### src/rtl/tvec_seq_pkg.sv
`default_nettype none
// ============================================================================
// Module      : tvec_seq_pkg
// Description : Shared types and constants for the test-vector sequencer.
//               Holds the sequencer FSM state encoding and the ROM word
//               field offsets (expected response in the low bits, stimulus
//               above it).
// Revision    : 1.0 - initial release
// ============================================================================
package tvec_seq_pkg;

    typedef enum logic [2:0] {
        ST_IDLE  = 3'd0,
        ST_FETCH = 3'd1,
        ST_RUN   = 3'd2,
        ST_DRAIN = 3'd3,
        ST_DONE  = 3'd4
    } tvec_state_t;

    // Expected response always sits at bit 0 of the ROM word.
    localparam int c_EXP_LSB = 0;

    // Stimulus field starts directly above the expected-response field.
    function automatic int stim_lsb(input int out_w);
        return c_EXP_LSB + out_w;
    endfunction

endpackage
`default_nettype wire

### src/rtl/tvec_exp_pipe.sv
`default_nettype none
// ============================================================================
// Module      : tvec_exp_pipe
// Description : LATENCY-deep shift register carrying {valid, payload} for
//               each applied vector, so the expected response (and
//               optionally its ROM address) reaches the tail exactly when
//               the DUT response for that vector is due.
// Ports       : clk, rst      - clock, asynchronous active-high reset
//               in_vld/in_data  - entry stage, shifted in every clock
//               out_vld/out_data - tail stage
// Revision    : 1.0 - initial release
// ============================================================================
module tvec_exp_pipe #(
    parameter int LATENCY = 4,
    parameter int DW      = 1
) (
    input  logic          clk,
    input  logic          rst,
    input  logic          in_vld,
    input  logic [DW-1:0] in_data,
    output logic          out_vld,
    output logic [DW-1:0] out_data
);

    logic [LATENCY-1:0] r_vld;
    logic [DW-1:0]      r_data [LATENCY];

    always_ff @(posedge clk or posedge rst) begin
        if (rst) begin
            r_vld <= '0;
            for (int i = 0; i < LATENCY; i++) r_data[i] <= '0;
        end else begin
            r_vld[0]  <= in_vld;
            r_data[0] <= in_data;
            for (int i = 1; i < LATENCY; i++) begin
                r_vld[i]  <= r_vld[i-1];
                r_data[i] <= r_data[i-1];
            end
        end
    end

    assign out_vld  = r_vld[LATENCY-1];
    assign out_data = r_data[LATENCY-1];

endmodule
`default_nettype wire

### src/rtl/tvec_sequencer.sv
`default_nettype none
// ============================================================================
// Module      : tvec_sequencer
// Description : Synthesizable test-vector controller. Streams stimulus words
//               from a vector ROM into a DUT at one vector per clock and
//               compares the DUT response against the expected bits LATENCY
//               edges later, counting mismatches (saturating).
// Ports       : clk, rst          - clock, asynchronous active-high reset
//               start, num_vec    - run request and vector count
//               vec_rd, vec_addr, vec_data - vector ROM interface
//               dut_in, dut_out   - DUT stimulus / response
//               busy, done        - run status
//               err_count, err_sat - mismatch counter and saturation flag
// Options     : TVEC_SEQ_FIRST_ERR_EN adds first_err_idx / first_err_vld,
//               the ROM index of the first mismatching vector in a run.
// Revision    : 1.0 - initial release
// ============================================================================
module tvec_sequencer
    import tvec_seq_pkg::*;
#(
    parameter int IN_W    = 3,
    parameter int OUT_W   = 1,
    parameter int ADDR_W  = 10,
    parameter int LATENCY = 4,
    parameter int CNT_W   = 16
) (
    input  logic                  clk,
    input  logic                  rst,
    input  logic                  start,
    input  logic [ADDR_W:0]       num_vec,
    output logic                  vec_rd,
    output logic [ADDR_W-1:0]     vec_addr,
    input  logic [IN_W+OUT_W-1:0] vec_data,
    output logic [IN_W-1:0]       dut_in,
    input  logic [OUT_W-1:0]      dut_out,
    output logic                  busy,
    output logic                  done,
    output logic [CNT_W-1:0]      err_count,
    output logic                  err_sat
`ifdef TVEC_SEQ_FIRST_ERR_EN
    ,
    output logic [ADDR_W-1:0]     first_err_idx,
    output logic                  first_err_vld
`endif
);

    localparam int c_WORD_W   = IN_W + OUT_W;
    localparam int c_STIM_LSB = stim_lsb(OUT_W);
    localparam int c_DCNT_W   = $clog2(LATENCY + 1);
    localparam logic [ADDR_W:0]     c_MAX_VEC    = {1'b1, {ADDR_W{1'b0}}};
    localparam logic [CNT_W-1:0]    c_CNT_MAX    = '1;
    localparam logic [c_DCNT_W-1:0] c_DRAIN_LAST = c_DCNT_W'(LATENCY);
`ifdef TVEC_SEQ_FIRST_ERR_EN
    localparam int c_PIPE_W = OUT_W + ADDR_W;
`else
    localparam int c_PIPE_W = OUT_W;
`endif

    tvec_state_t         r_state, w_state_nxt;
    logic [ADDR_W-1:0]   r_last;      // index of final vector in this run
    logic                r_rd_d;      // vec_data holds a valid word this cycle
    logic [ADDR_W-1:0]   r_addr_d;    // address of that word
    logic [c_DCNT_W-1:0] r_dcnt;

    logic                w_start_ok;
    logic [ADDR_W:0]     w_nv_clamp;
    logic                w_last_applied;
    logic                w_issue_more;
    logic                w_tail_vld;
    logic [c_PIPE_W-1:0] w_pipe_in;
    logic [c_PIPE_W-1:0] w_tail;
    logic [OUT_W-1:0]    w_tail_exp;
    logic                w_mis;

    assign w_start_ok     = start && ((r_state == ST_IDLE) || (r_state == ST_DONE));
    assign w_nv_clamp     = (num_vec > c_MAX_VEC) ? c_MAX_VEC : num_vec;
    assign w_last_applied = r_rd_d && (r_addr_d == r_last);
    assign w_issue_more   = vec_rd && (vec_addr != r_last);

    // ------------------------------------------------------------------
    // Next-state logic
    // ------------------------------------------------------------------
    always_comb begin
        w_state_nxt = r_state;
        case (r_state)
            ST_IDLE, ST_DONE: begin
                if (w_start_ok)
                    w_state_nxt = (num_vec == '0) ? ST_DONE : ST_FETCH;
            end
            ST_FETCH: w_state_nxt = ST_RUN;
            ST_RUN:   if (w_last_applied) w_state_nxt = ST_DRAIN;
            // One extra edge beyond LATENCY lets the final compare land in
            // err_count before done is raised.
            ST_DRAIN: if (r_dcnt == c_DRAIN_LAST) w_state_nxt = ST_DONE;
            default:  w_state_nxt = ST_IDLE;
        endcase
    end

    assign busy = (r_state == ST_FETCH) || (r_state == ST_RUN) || (r_state == ST_DRAIN);
    assign done = (r_state == ST_DONE);

    // ------------------------------------------------------------------
    // Sequencing, stimulus register and error counter
    // ------------------------------------------------------------------
    always_ff @(posedge clk or posedge rst) begin
        if (rst) begin
            r_state   <= ST_IDLE;
            vec_rd    <= 1'b0;
            vec_addr  <= '0;
            r_last    <= '0;
            r_rd_d    <= 1'b0;
            r_addr_d  <= '0;
            r_dcnt    <= '0;
            dut_in    <= '0;
            err_count <= '0;
            err_sat   <= 1'b0;
        end else begin
            r_state  <= w_state_nxt;
            r_rd_d   <= vec_rd;
            r_addr_d <= vec_addr;

            if (w_start_ok) begin
                r_last   <= ADDR_W'(w_nv_clamp - 1'b1);
                vec_addr <= '0;
                vec_rd   <= (num_vec != '0);
            end else if (w_issue_more) begin
                vec_addr <= vec_addr + ADDR_W'(1);
            end else begin
                vec_rd   <= 1'b0;
            end

            r_dcnt <= (r_state == ST_DRAIN) ? r_dcnt + c_DCNT_W'(1) : '0;

            if (r_rd_d)
                dut_in <= vec_data[c_WORD_W-1:c_STIM_LSB];

            if (w_start_ok) begin
                err_count <= '0;
                err_sat   <= 1'b0;
            end else if (w_mis && (err_count != c_CNT_MAX)) begin
                err_count <= err_count + CNT_W'(1);
                if (err_count == c_CNT_MAX - CNT_W'(1))
                    err_sat <= 1'b1;
            end
        end
    end

    // ------------------------------------------------------------------
    // Expected-response pipe
    // ------------------------------------------------------------------
`ifdef TVEC_SEQ_FIRST_ERR_EN
    assign w_pipe_in  = {vec_data[c_EXP_LSB +: OUT_W], r_addr_d};
    assign w_tail_exp = w_tail[c_PIPE_W-1:ADDR_W];
`else
    assign w_pipe_in  = vec_data[c_EXP_LSB +: OUT_W];
    assign w_tail_exp = w_tail;
`endif

    tvec_exp_pipe #(
        .LATENCY (LATENCY),
        .DW      (c_PIPE_W)
    ) u_exp_pipe (
        .clk      (clk),
        .rst      (rst),
        .in_vld   (r_rd_d),
        .in_data  (w_pipe_in),
        .out_vld  (w_tail_vld),
        .out_data (w_tail)
    );

    assign w_mis = w_tail_vld && (dut_out != w_tail_exp);

`ifdef TVEC_SEQ_FIRST_ERR_EN
    always_ff @(posedge clk or posedge rst) begin
        if (rst) begin
            first_err_idx <= '0;
            first_err_vld <= 1'b0;
        end else if (w_start_ok) begin
            first_err_idx <= '0;
            first_err_vld <= 1'b0;
        end else if (w_mis && !first_err_vld) begin
            first_err_idx <= w_tail[ADDR_W-1:0];
            first_err_vld <= 1'b1;
        end
    end
`endif

endmodule
`default_nettype wire

### config.mk
export PLATFORM = ihp-sg13g2
export DESIGN_NAME = tvec_sequencer
export DESIGN_NICKNAME = d
export VERILOG_FILES = /design/src/rtl/tvec_seq_pkg.sv /design/src/rtl/tvec_exp_pipe.sv /design/src/rtl/tvec_sequencer.sv
export SDC_FILE = /design/constraint.sdc
export NUM_CORES = 1
export LEC_CHECK = 0
export CORE_ASPECT_RATIO = 1.25
export CORE_UTILIZATION = 40
export DETAILED_ROUTE_END_ITERATION = 10
export DONT_BUFFER_PORTS = 1
export HOLD_SLACK_MARGIN = 0.02
export PLACE_DENSITY_LB_ADDON = 0.12
export SKIP_CTS_REPAIR_TIMING = 1
export SLEW_MARGIN = 20
export SYNTH_ARGS = -nofsm -noshare
export SYNTH_HDL_FRONTEND = slang
export SYNTH_SLANG_ARGS = --single-unit
### constraint.sdc
create_clock -name clk -period 3.3 [get_ports clk]
set_input_delay 0 -clock clk [delete_from_list [all_inputs] [get_ports clk]]
set_output_delay 0 -clock clk [all_outputs]
set_load 0.03 [all_outputs]
# Yosys cells after proc, flatten, opt, wreduce, memory -nomap -nowiden
# Cells that the tools add are included.
[op_classes]
reduce_logical = 17
n_lt_le_gt_ge = 1
n_addsub = 4
muxes = 16
n_eq_ne = 14
[ops]
columns = ["cell", "count"]
rows = [
  ["$mux 16", 2],
  ["$mux 10", 3],
  ["$add 16x1->16 const B", 1],
  ["$eq 16x16->1 const B", 1],
  ["$ne 16x16->1 const B", 1],
  ["$mux 3", 5],
  ["$pmux 3 s4", 1],
  ["$gt 11x11->1 const B", 1],
  ["$logic_not 11->1", 1],
  ["$reduce_bool 11->1", 1],
  ["$add 10x1->10 const B", 1],
  ["$eq 10x10->1", 1],
  ["$ne 10x10->1", 1],
  ["$sub 10x1->10 const B", 1],
  ["$ne 2x2->1 const B", 4],
  ["$eq 3x2->1 const B", 2],
  ["$eq 3x3->1 const B", 2],
  ["$reduce_bool 2->1", 3],
  ["$logic_and 1x1->1", 5],
  ["$mux 1", 5],
  ["$add 3x1->3 const B", 1],
  ["$eq 3x1->1 const B", 1],
  ["$logic_not 3->1", 1],
  ["$logic_or 1x1->1", 3],
  ["other kinds (4)", 4],
]
[word_totals]
word_cells = 67
out_inout_bits = 33
register_bits = 66
input_bits = 19

# Depth between registers and ports, before layout
# Gate-level depths: netlist of the first run.
[depth]
ltp_word = 5
ltp_mapped = 6
mapped_depth_nobuf = 5

# By module
# A second synthesis of the first run with hierarchy kept.
[hier_totals]
hier_cells = 302
area_unflattened_um2 = 5662.5
[modules_own_cells]
columns = ["mod", "area_each_um2", "cells_each", "instances", "seq_area_each_um2"]
rows = [
  ["tvec_sequencer", 5263.3, 293, 1, 2841.4],
  ["tvec_exp_pipe", 399.2, 9, 1, 391.9],
]

# Worst setup path after synthesis of the first run
# OpenSTA, ideal clock, no wires.
[synth_timing]
path_type = "reg2reg"
startpoint = "register err_count[2]"
endpoint = "register err_count[12]"
setup_ns = 0.138
n_path_buf = 1
path_stages_with_launch = 7
t_required_ns = 3.162
synth_period_minus_slack_ns = 1.171
setup_slack_ns = 2.129
t_arrival_ns = 1.032
cell_sequence = "dfrbpq_1 > and3_1 > nand4_1 > buf_4 > nor2_2 > nand3_1 > a221oi_1"
[synth_via]
elab_chain_cells = 3
word_cells_on_any_way = 6
classes_between = "add/sub (1); eq/ne (1); mux (2); reduce/logical (2)"
[synth_lines]
columns = ["item", "line", "source"]
rows = [
  ["start, declared", "tvec_sequencer.sv:38", "output logic [CNT_W-1:0] err_count,"],
  ["start signal, assigned", "tvec_sequencer.sv:141", "err_count <= err_count + CNT_W'(1);"],
  ["$add 16x1->16 / $ne 16x16->1 (equally long branches)", "tvec_sequencer.sv:141, tvec_sequencer.sv:140", ""],
  ["$mux 16 / $logic_and 1x1->1 (equally long branches)", "tvec_sequencer.sv:140", "end else if (w_mis && (err_count != c_CNT_MAX)) begin"],
  ["$mux 16 / $reduce_bool 2->1 (equally long branches)", "--", ""],
]
# Several ways; a longest one is shown, not always the timed one. The select of a mux whose other input is x is not followed.
# A chain may end at the register's enable or synchronous reset.

# Final worst setup path of the first run
[layout_timing]
startpoint = "input num_vec[0]"
endpoint = "register r_last[9]"
[layout_via]
elab_chain_cells = 3
[layout_lines]
columns = ["item", "line", "source"]
rows = [
  ["start, declared", "tvec_sequencer.sv:30", "input logic [ADDR_W:0] num_vec,"],
  ["$gt 11x11->1", "tvec_sequencer.sv:76", "assign w_nv_clamp = (num_vec > c_MAX_VEC) ? c_MAX_VEC : num_vec;"],
  ["$mux 10 (*)", "tvec_sequencer.sv:76", ""],
  ["$sub 10x1->10 (*)", "tvec_sequencer.sv:123", "r_last <= ADDR_W'(w_nv_clamp - 1'b1);"],
  ["end signal, assigned", "tvec_sequencer.sv:123", ""],
  ["end, declared", "tvec_sequencer.sv:60", "logic [ADDR_W-1:0] r_last;"],
]
# Mark *: on every way between the ends. The rest lies on a longest branch, timed or not.

==> results.md, run 1 <==
* Status: finished, violations left
* Failing checks: fanout limit
* Metal3 Resource Use GR at 0.0900
* Clock root cell: buf_4
* Placed cell count at 307
* Vias at 2369
* GR peak layer: Metal2
* Sequential power share at 0.624
* Area after DPL at between 5000 and 6000 um2
* Gr usage total at 0.0600
* DR pass1 iterations at 4
* Slew HR at 0.815
* Yosys cell types at 31
* CTS max path bufs at 2
* Clock-pin slew on the worst setup and hold paths at 0.03 ns
* HPWL after DPL at between 7000 and 8000 um
* Sequential fraction of the synthesis area at 0.573
* ANT cells at 0
* Syn Area/Cell at 19.0 um2
* First-pass GRT wire length at 15600 um
* Fraction of layout cells with a size suffix above 1 at 0.0647
* RePlAce Congestion at around 0.5
* Metal2 global-route usage at 0.157
* DR WL Metal4 at 158 um
* Wl on Metal2 at between 5000 and 6000 um
* Length of routed Metal3 wiring at 4280 um
* DR WL/cell at 27.8 um
* Final Cycle Share at 0.547
* H-tree depth at 4
* Max-fanout violation count at 1
* Mapped Nets at 316
* Utilization after layout at 0.494
* Overall Power at 0.00289 W
* Pins over their slew limit at 0
* Post-route ant nets at 0
* Initial Util at 0.416
* Leak Pwr at 467 nW
* Fin nets at about 380
* DRC viols at 0
* Detailed Route WL at 10300 um
* Max_cap viols at 0
* Post-Syn Area at 5640 um2
* Area grow syn2layout at 18.9%
* Largest net degree at the start of global routing at 17
* Final hold violations at 0
* # setup viols final at 0
* Critical path type: in -> reg
* Sw frac at 0.260
* Well-Tap Cells at 0
* Peak VDD IR at 0.00453 V
* Post-route cell area at approximately 6700 um2
* Final Instance Count excl. Fillers at between 300 and 400
* Metal4 Use GR at 0
* Synth Warn # at 1
* CTS tree: built
* Synth Instances at 297
* Final min period at between 1.5 and 2 ns
* Die area at 23700 um2
* F_max at 554 MHz
* Seq cells post-synth at 66
* Clock skew at ~0.0029 ns
* Core footprint at between 10000 and 15000 um2
* Most frequent cells in the layout: dfrbpq_1 (66), inv_1 (38), dlygate4sd3_1 (33)
* Die height at about 170 um
* Setup TNS at 0 ns
* Initial antenna violation count at 0
* CP required at about 3.5 ns
* Hold WC Path Type: in -> reg
* CP Data Arrival Time at ~2 ns
* Worst-Margin Slew at ~0.46 ns
* Sink Count at 66
* RSZ-0062 raised after global routing: no
* Std-Cell Rows at 34
* Combinational power share at 0.164
* Grt ovf at 0
* Clock Power Share at 0.212
* Pwr Density at ~430 nW/um2
* Most common cell after layout, fill and taps aside: dfrbpq_1
* Int Pwr at between 0.002 and 0.0025 W
* IO Port Bufs at 0
* Die Width at 141 um
* Setup crit start kind: input pin
* Insertion delay to the later sink of the worst-skew pair at between 0.3 and 0.4 ns
* Worst Setup End Kind: flip-flop
* Main flop type after synthesis: dfrbpq_1
* Cts bufs inserted at 17
* Crit-path max FO at 5
* I/O pins at 52
* DR iter-0 viols at 87
* Psw at 0.000750 W
* Via-to-Cell Ratio at 6.39
* Number of global-route vias before repair at 2268
-- registers in the layout, indices dropped and copies added, names as in the netlist, 3 cells and up --
signal	cells
r_last	10
u_exp_pipe.r_vld	4
vec_addr	10
err_count	16
u_exp_pipe.r_data	3
dut_in	3
r_state	3
r_addr_d	10
r_dcnt	3
-- worst max-delay path: stages --
cell and delay [ns]:
dlygate4sd3_1 0.42, or4_1 0.28, nor4_2 0.25, nor2b_2 0.17, xnor2_1 0.08, dlygate4sd3_1 0.37
a22oi_1 0.05, dlygate4sd3_1 0.39
-- cell families (layout without fill, tap and decap cells) --
family                 after synthesis  after routing  share of synthesized area
XOR/XNOR                            34             34                     0.0875
flip-flops                          66             66                      0.573
multiplexers                         7              7                     0.0225
AO/OA/AOI/OAI                       43             43                     0.0788
buffers and inverters               31            105                     0.0351
AND/OR/NAND/NOR                    116            116                      0.203
-- path summary, 6_finish.rpt --
check	startpoint	to	slack, ns	cells after the start
setup / recovery	num_vec[0]	r_last[9]	1.50	8
hold / removal	dut_out	err_count[2]	0.003	5
setup reg to reg	r_state[1]	r_last[6]	1.65	6
hold reg to reg	u_exp_pipe.r_vld[2]	u_exp_pipe.r_vld[3]	0.19	0
max in group asynchronous	rst	r_dcnt[0]	2.19	5
min in group asynchronous	rst	dut_in[0]	0.32	2
-- power by group through the flow --
stage               clock [W]  combinational (W)  sequential, W
finish               0.000612           0.000472        0.00180
global route         0.000667           0.000523        0.00184
CTS                  0.000629           0.000390        0.00181
detailed placement          0           0.000388        0.00182
global placement            0           0.000382        0.00182
floorplan                   0           0.000320        0.00175
-- synthesized netlist by cell type, drive strengths merged, types with 4 or more instances --
master / count / area [um2]
nand2: 10 / 72.6
nand4: 9 / 98.0
mux2: 7 / 127
a22oi: 11 / 119
o21ai: 11 / 99.8
and2: 11 / 99.8
nor3: 14 / 127
or2: 4 / 36.3
nand3: 11 / 99.8
a221oi: 5 / 72.6
a21oi: 14 / 127
nor2: 18 / 142
xnor2: 18 / 261
nor4: 9 / 131
xor2: 16 / 232
dfrbpq: 66 / 3230
nor2b: 12 / 112
buf: 7 / 67.1
and3: 5 / 63.5
inv: 24 / 131
-- layer usage --
layer   vias up  share of wire
Metal4        0          0.015
Metal1     1229              -
Metal3       31           0.42
Metal5        -              0
Metal2     1109           0.57
-- per-stage QoR --
stage	hold slack [ns]	setup WS, ns
floorplan	0.0322	1.94
global placement	0.0325	1.73
detailed placement	0.0325	1.72
CTS	-0.317	1.71
global route	0.0235	1.43
finish	0.00325	1.50
-- cell type report --
type                            instances  area [um2]
Clock buffer                           17         392
Fill cell                             779        6870
Sequential cell                        66        3230
Clock inverter                         14        76.2
Inverter                               24         131
Timing Repair Buffer                   50         662
Multi-Input combinational cell        200        2210
Note: power is estimated with default switching activity, not from simulation.
==> inputs of run 2 (changes only) <==
==> constraint.sdc (replaced) <==
create_clock -name clk -period 1.7 [get_ports clk]
set_input_delay 0 -clock clk [delete_from_list [all_inputs] [get_ports clk]]
set_output_delay 0 -clock clk [all_outputs]
set_load 0.03 [all_outputs]
==> run 2 against run 1 <==
The run still ends with fanout limit unresolved. Clock-buffer cell count is the same. Hold slack improved by 0.061 ns. Worst setup slack lost 1.3 ns. Sequential power up 78%. Critical path type unchanged. Largest cell class unchanged.
==> results.md, run 2 (same netlist as run 1, synthesis figures left out) <==
* Status: finished, violations left
* Failing checks: fanout limit
* CTS tree: built
* Max-fanout violation count at 1
* Worst Setup End Kind: flip-flop
* Pwr Density at around 830 nW/um2
* Clock root cell: buf_4
* Critical path type: in -> reg
* Vias at 2400
* R2r startpoint: r_last[6]
* DRC viols at 0
* Clock skew at 0.00418 ns
* Post-route ant nets at 0
* Final hold violations at 0
* Std-Cell Rows at 34
* Well-Tap Cells at 0
* Length of routed Metal3 wiring at between 4000 and 5000 um
* Hold WC Path Type: in -> reg
* Final Cycle Share at 0.874
* Pins over their slew limit at 0
* Grt ovf at 0
* # setup viols final at 0
* Cts bufs inserted at 17
* Slew HR at 0.859
* Worst hold stages at 1
* Flop2flop setup slack at 0.37 ns
* CTS max path bufs at 2
* Die area at 23700 um2
* Most common cell after layout, fill and taps aside: dfrbpq_1
* Die height at 168 um
* Max reg flops at 16
* RSZ-0062 raised after global routing: no
* Crit-path max FO at 5
* Most frequent cells in the layout: dfrbpq_1 (66), buf_1 (40), inv_1 (38)
* Final min period at around 1.5 ns
* Peak VDD IR at 0.00640 V
* HPWL after DPL at about 7800 um
* Initial antenna violation count at 0
* First-pass GRT wire length at 16200 um
* Die Width at 141 um
* Clock-pin slew on the worst setup and hold paths at approximately 0.03 ns
* Insertion delay to the later sink of the worst-skew pair at 0.33 ns
* Worst r2r path cells at 6
* Hold Path End: u_exp_pipe.r_data[3]
* Core footprint at 13600 um2
* Worst-Margin Slew at 0.352 ns
* DR pass1 iterations at 4
* Setup crit start kind: input pin
* IO Port Bufs at 0
* RePlAce Congestion at 0.497
* I/O pins at 52
* Initial Util at 0.416
* H-tree depth at 4
* DR WL/cell at 26.9 um
* ANT cells at 0
* Fraction of layout cells with a size suffix above 1 at 0.0623
* F_max at 673 MHz
* Fin nets at roughly 390
* Reg2reg end: vec_addr[4]
* Number of global-route vias before repair at 2357
* Largest net degree at the start of global routing at 17
* Area grow syn2layout at 19.2%
* CP Data Arrival Time at 1.70 ns
* Detailed Route WL at a little over 10000 um
* DR iter-0 viols at 82
* Min-delay src: vec_data[0]
* Sink Count at 66
* Leak Pwr at 465 nW
* Gr usage total at 0.0626
* DR WL Metal4 at 137 um
* WHS at between 0.06 and 0.07 ns
* Max_cap viols at 0
* Wl on Metal2 at between 5000 and 6000 um
* Setup TNS at 0 ns
* Largest Register: err_count
* Via-to-Cell Ratio at approximately 6.2
* FILL cells at 779
* CP required at roughly 1.9 ns
run 2: stage by stage:
step / instance area [um2] / util / setup WS (ns) / power [W] / instances
after floorplan: 5640 / - / 0.338 / 0.00401 / 297
after global placement: 5860 / 0.432 / 0.375 / 0.00436 / 330
after detailed placement: 5860 / 0.432 / 0.375 / 0.00437 / 330
after CTS: 6330 / 0.466 / 0.358 / 0.00557 / 361
after global routing: 6720 / 0.495 / 0.139 / 0.00588 / 385
final: 6720 / 0.495 / 0.214 / 0.00557 / 385
run 2: worst max path at each step:
stage | from | endpoint | cells past startpoint
CTS | err_count[3] | err_count[12] | 5
global placement | err_count[10] | err_count[15] | 5
finish | num_vec[0] | vec_rd | 6
floorplan | rst | dut_in[0] | 1
global route | num_vec[0] | vec_rd | 6
detailed placement | u_exp_pipe.out_data | err_count[12] | 5
run 2: cell type report:
| class | instances | area [um2] | share of cell area |
|---|---|---|---|
| Clock buffer | 17 | 392 | 0.0583 |
| Clock inverter | 14 | 76.2 | 0.0113 |
| Inverter | 24 | 131 | 0.0194 |
| Multi-Input combinational cell | 200 | 2210 | 0.328 |
| Sequential cell | 66 | 3230 | 0.481 |
| Timing Repair Buffer | 64 | 682 | 0.101 |
run 2: worst max-delay path, cell delays in order:
cell and delay [ns]:
dlygate4sd3_1 0.42, or4_1 0.29, nor4_2 0.27, dlygate4sd3_1 0.46, nand2_1 0.11, a21o_1 0.15
run 2: metal layers:
layer / vias up / track usage / share of wire
Metal5: - / 0 / 0
Metal4: 0 / 0 / 0.013
Metal3: 41 / 0.0962 / 0.41
Metal2: 1096 / 0.161 / 0.58
Metal1: 1263 / - / -
run 2: power by group:
group / internal [W] / switching, W
clock network: 0.000733 / 0.000448
logic: 0.000500 / 0.000683
registers: 0.00287 / 0.000339
total: 0.00410 / 0.00147
==> inputs of run 3 (changes only) <==
--- a/config.mk
+++ b/config.mk
@@ -5,6 +5,8 @@
 export SDC_FILE = /design/constraint.sdc
 export NUM_CORES = 1
 export LEC_CHECK = 0
+export CELL_PAD_IN_SITES_DETAIL_PLACEMENT = 2
+export CELL_PAD_IN_SITES_GLOBAL_PLACEMENT = 2
 export CORE_ASPECT_RATIO = 1.25
 export CORE_UTILIZATION = 40
 export DETAILED_ROUTE_END_ITERATION = 10
==> run 3 against run 2 <==
The run still ends with fanout limit unresolved. Flip-flop and latch count unchanged. First-iteration DRC count rose by 38%. Worst setup slack worse by 0.097 ns. Power grew 2.2%. Cell count rose by 1.6%. Largest power group unchanged. Highest routed layer unchanged.
==> results.md, run 3 (same netlist as run 1, synthesis figures left out) <==
* Final Cycle Share at 0.931
* Slowest Stage Delay on Critical Path at 0.40 ns
* RePlAce Congestion at between 0.4 and 0.5
* Crit-path max FO at 8
* Hold WC Path Type: in -> reg
* Initial Util at 0.416
* Sw frac at 0.274
* Critical path type: reg -> reg
* Most frequent cells in the layout: dfrbpq_1 (66), buf_1 (42), inv_1 (38)
* Status: finished, violations left
* Number of global-route vias before repair at 2530
* Slew HR at 0.853
* RSZ-0062 raised after global routing: no
* # setup viols final at 0
* Post-route ant nets at 0
* IO Port Bufs at 0
* ANT cells at 0
* FILL cells at between 800 and 900
* Worst-Margin Slew at 0.368 ns
* Slowest CP cell: dlygate4sd3_1
* H-tree depth at 4
* Die area at roughly 24000 um2
* Grt ovf at 0
* CTS tree: built
* I/O pins at 52
* Critical path startpoint: r_state[1]
* Pins over their slew limit at 0
* Gr usage total at 0.0704
* FF/Latch Area at 3230 um2
* Post-route cell area at 6800 um2
* Well-Tap Cells at 0
* Critical Path Sink: r_last[4]
* Core footprint at 13600 um2
* Setup crit start kind: flip-flop
* Utilization after layout at 0.501
* Largest Register: err_count
* Int Pwr at 0.00413 W
* First-pass GRT wire length at 18400 um
* Most common cell after layout, fill and taps aside: dfrbpq_1
* Pwr Density at 837 nW/um2
* Min-delay src: vec_data[0]
* Die Width at 141 um
* Flop2flop setup slack at 0.12 ns
* Cell mode on critical path: nor2_2
* Setup WS pre-CTS at between 0.3 and 0.4 ns
* Setup ws final at 0.117 ns
* Cts bufs inserted at 17
* Insertion delay to the later sink of the worst-skew pair at 0.33 ns
* Fraction of layout cells with a size suffix above 1 at 0.0614
* CP required at 1.91 ns
* Clock-pin slew on the worst setup and hold paths at 0.03 ns
* Setup TNS at 0 ns
* Leak Pwr at 455 nW
* Reg2reg end: r_last[4]
* CP Data Arrival Time at 1.79 ns
* Via-to-Cell Ratio at between 6 and 7
* Combinational power share at 0.226
* Final min period at 1.58 ns
* F_max at approximately 630 MHz
* Failing checks: fanout limit
* Max_cap viols at 0
* DRC viols at 0
* Initial antenna violation count at 0
* Fin nets at 398
* Detailed Route WL at roughly 12000 um
* Area of the multi-input gates at 2210 um2
* DR iter-0 viols at approximately 110
* Clock root cell: buf_4
* Worst r2r path cells at 6
* Psw at around 0.0016 W
* Final hold violations at 0
* Die height at around 170 um
* Max reg flops at 16
* R2r startpoint: r_state[1]
* DR WL/cell at ~31 um
* Peak VDD IR at approximately 0.008 V
* Largest net degree at the start of global routing at 17
* Clock skew at 0.00534 ns
* Sink Count at 66
* Max-fanout violation count at 1
* Area after DPL at around 5900 um2
* CTS max path bufs at 2
* DR pass1 iterations at 4
* Cell Chain, Critical Path: nor2_2 > nand2_1 > nor2_2 > buf_1 > a22oi_1 > dlygate4sd3_1
* Area grow syn2layout at 20.6%
* Vias at 2437
* Std-Cell Rows at 34
* Clock Power Share at 0.211
* Worst Setup End Kind: flip-flop
* Sequential power share at 0.563
* HPWL after DPL at 8980 um
* WHS at ~0.072 ns
[run 3: worst min path at each step]
stage | endpoint | slack [ns] | cells past startpoint
5_1_grt | u_exp_pipe.r_data[3] | 0.05 | 1
2_1_floorplan | u_exp_pipe.r_data[3] | 0.03 | 0
4_1_cts | u_exp_pipe.r_data[3] | -0.31 | 0
3_5_place_dp | u_exp_pipe.r_data[3] | 0.03 | 0
6_report | u_exp_pipe.r_data[3] | 0.07 | 1
3_3_place_gp | u_exp_pipe.r_data[3] | 0.03 | 0
[run 3: area by class of cell]
class                      instances  share of cell area
clock buffer                      17              0.0576
clock inverter                    14              0.0112
inverter                          24              0.0192
multi-input combinational        200               0.325
sequential                        66               0.475
timing repair buffer              70               0.112
[run 3: power groups by stage]
stage / sequential [W] / combinational, W / clock (W)
after CTS: 0.00321 / 0.00121 / 0.00123
after detailed placement: 0.00323 / 0.00120 / 0
after global routing: 0.00325 / 0.00143 / 0.00130
after global placement: 0.00322 / 0.00118 / 0
final: 0.00320 / 0.00129 / 0.00120
after floorplan: 0.00339 / 0.000621 / 0
[run 3: routing by layer]
metal   global-route usage  share of wire  routed length (um)
Metal5                   0              0                   0
Metal3              0.0954           0.38                4550
Metal4                   0         0.0075                  91
Metal2               0.197           0.62                7460
[run 3: worst max-delay path: cells and delay by family (launching register included)]
kind | cells | cell delay, ns
AO/OA/AOI/OAI | 1 | 0.10
flip-flops | 1 | 0.22
AND/OR/NAND/NOR | 3 | 0.54
buffers and inverters | 2 | 0.61
[run 3: metrics by stage]
step / std cells / power (W)
final: 391 / 0.00569
after global routing: 391 / 0.00598
after CTS: 363 / 0.00565
after detailed placement: 332 / 0.00443
after global placement: 332 / 0.00439
after floorplan: 297 / 0.00401
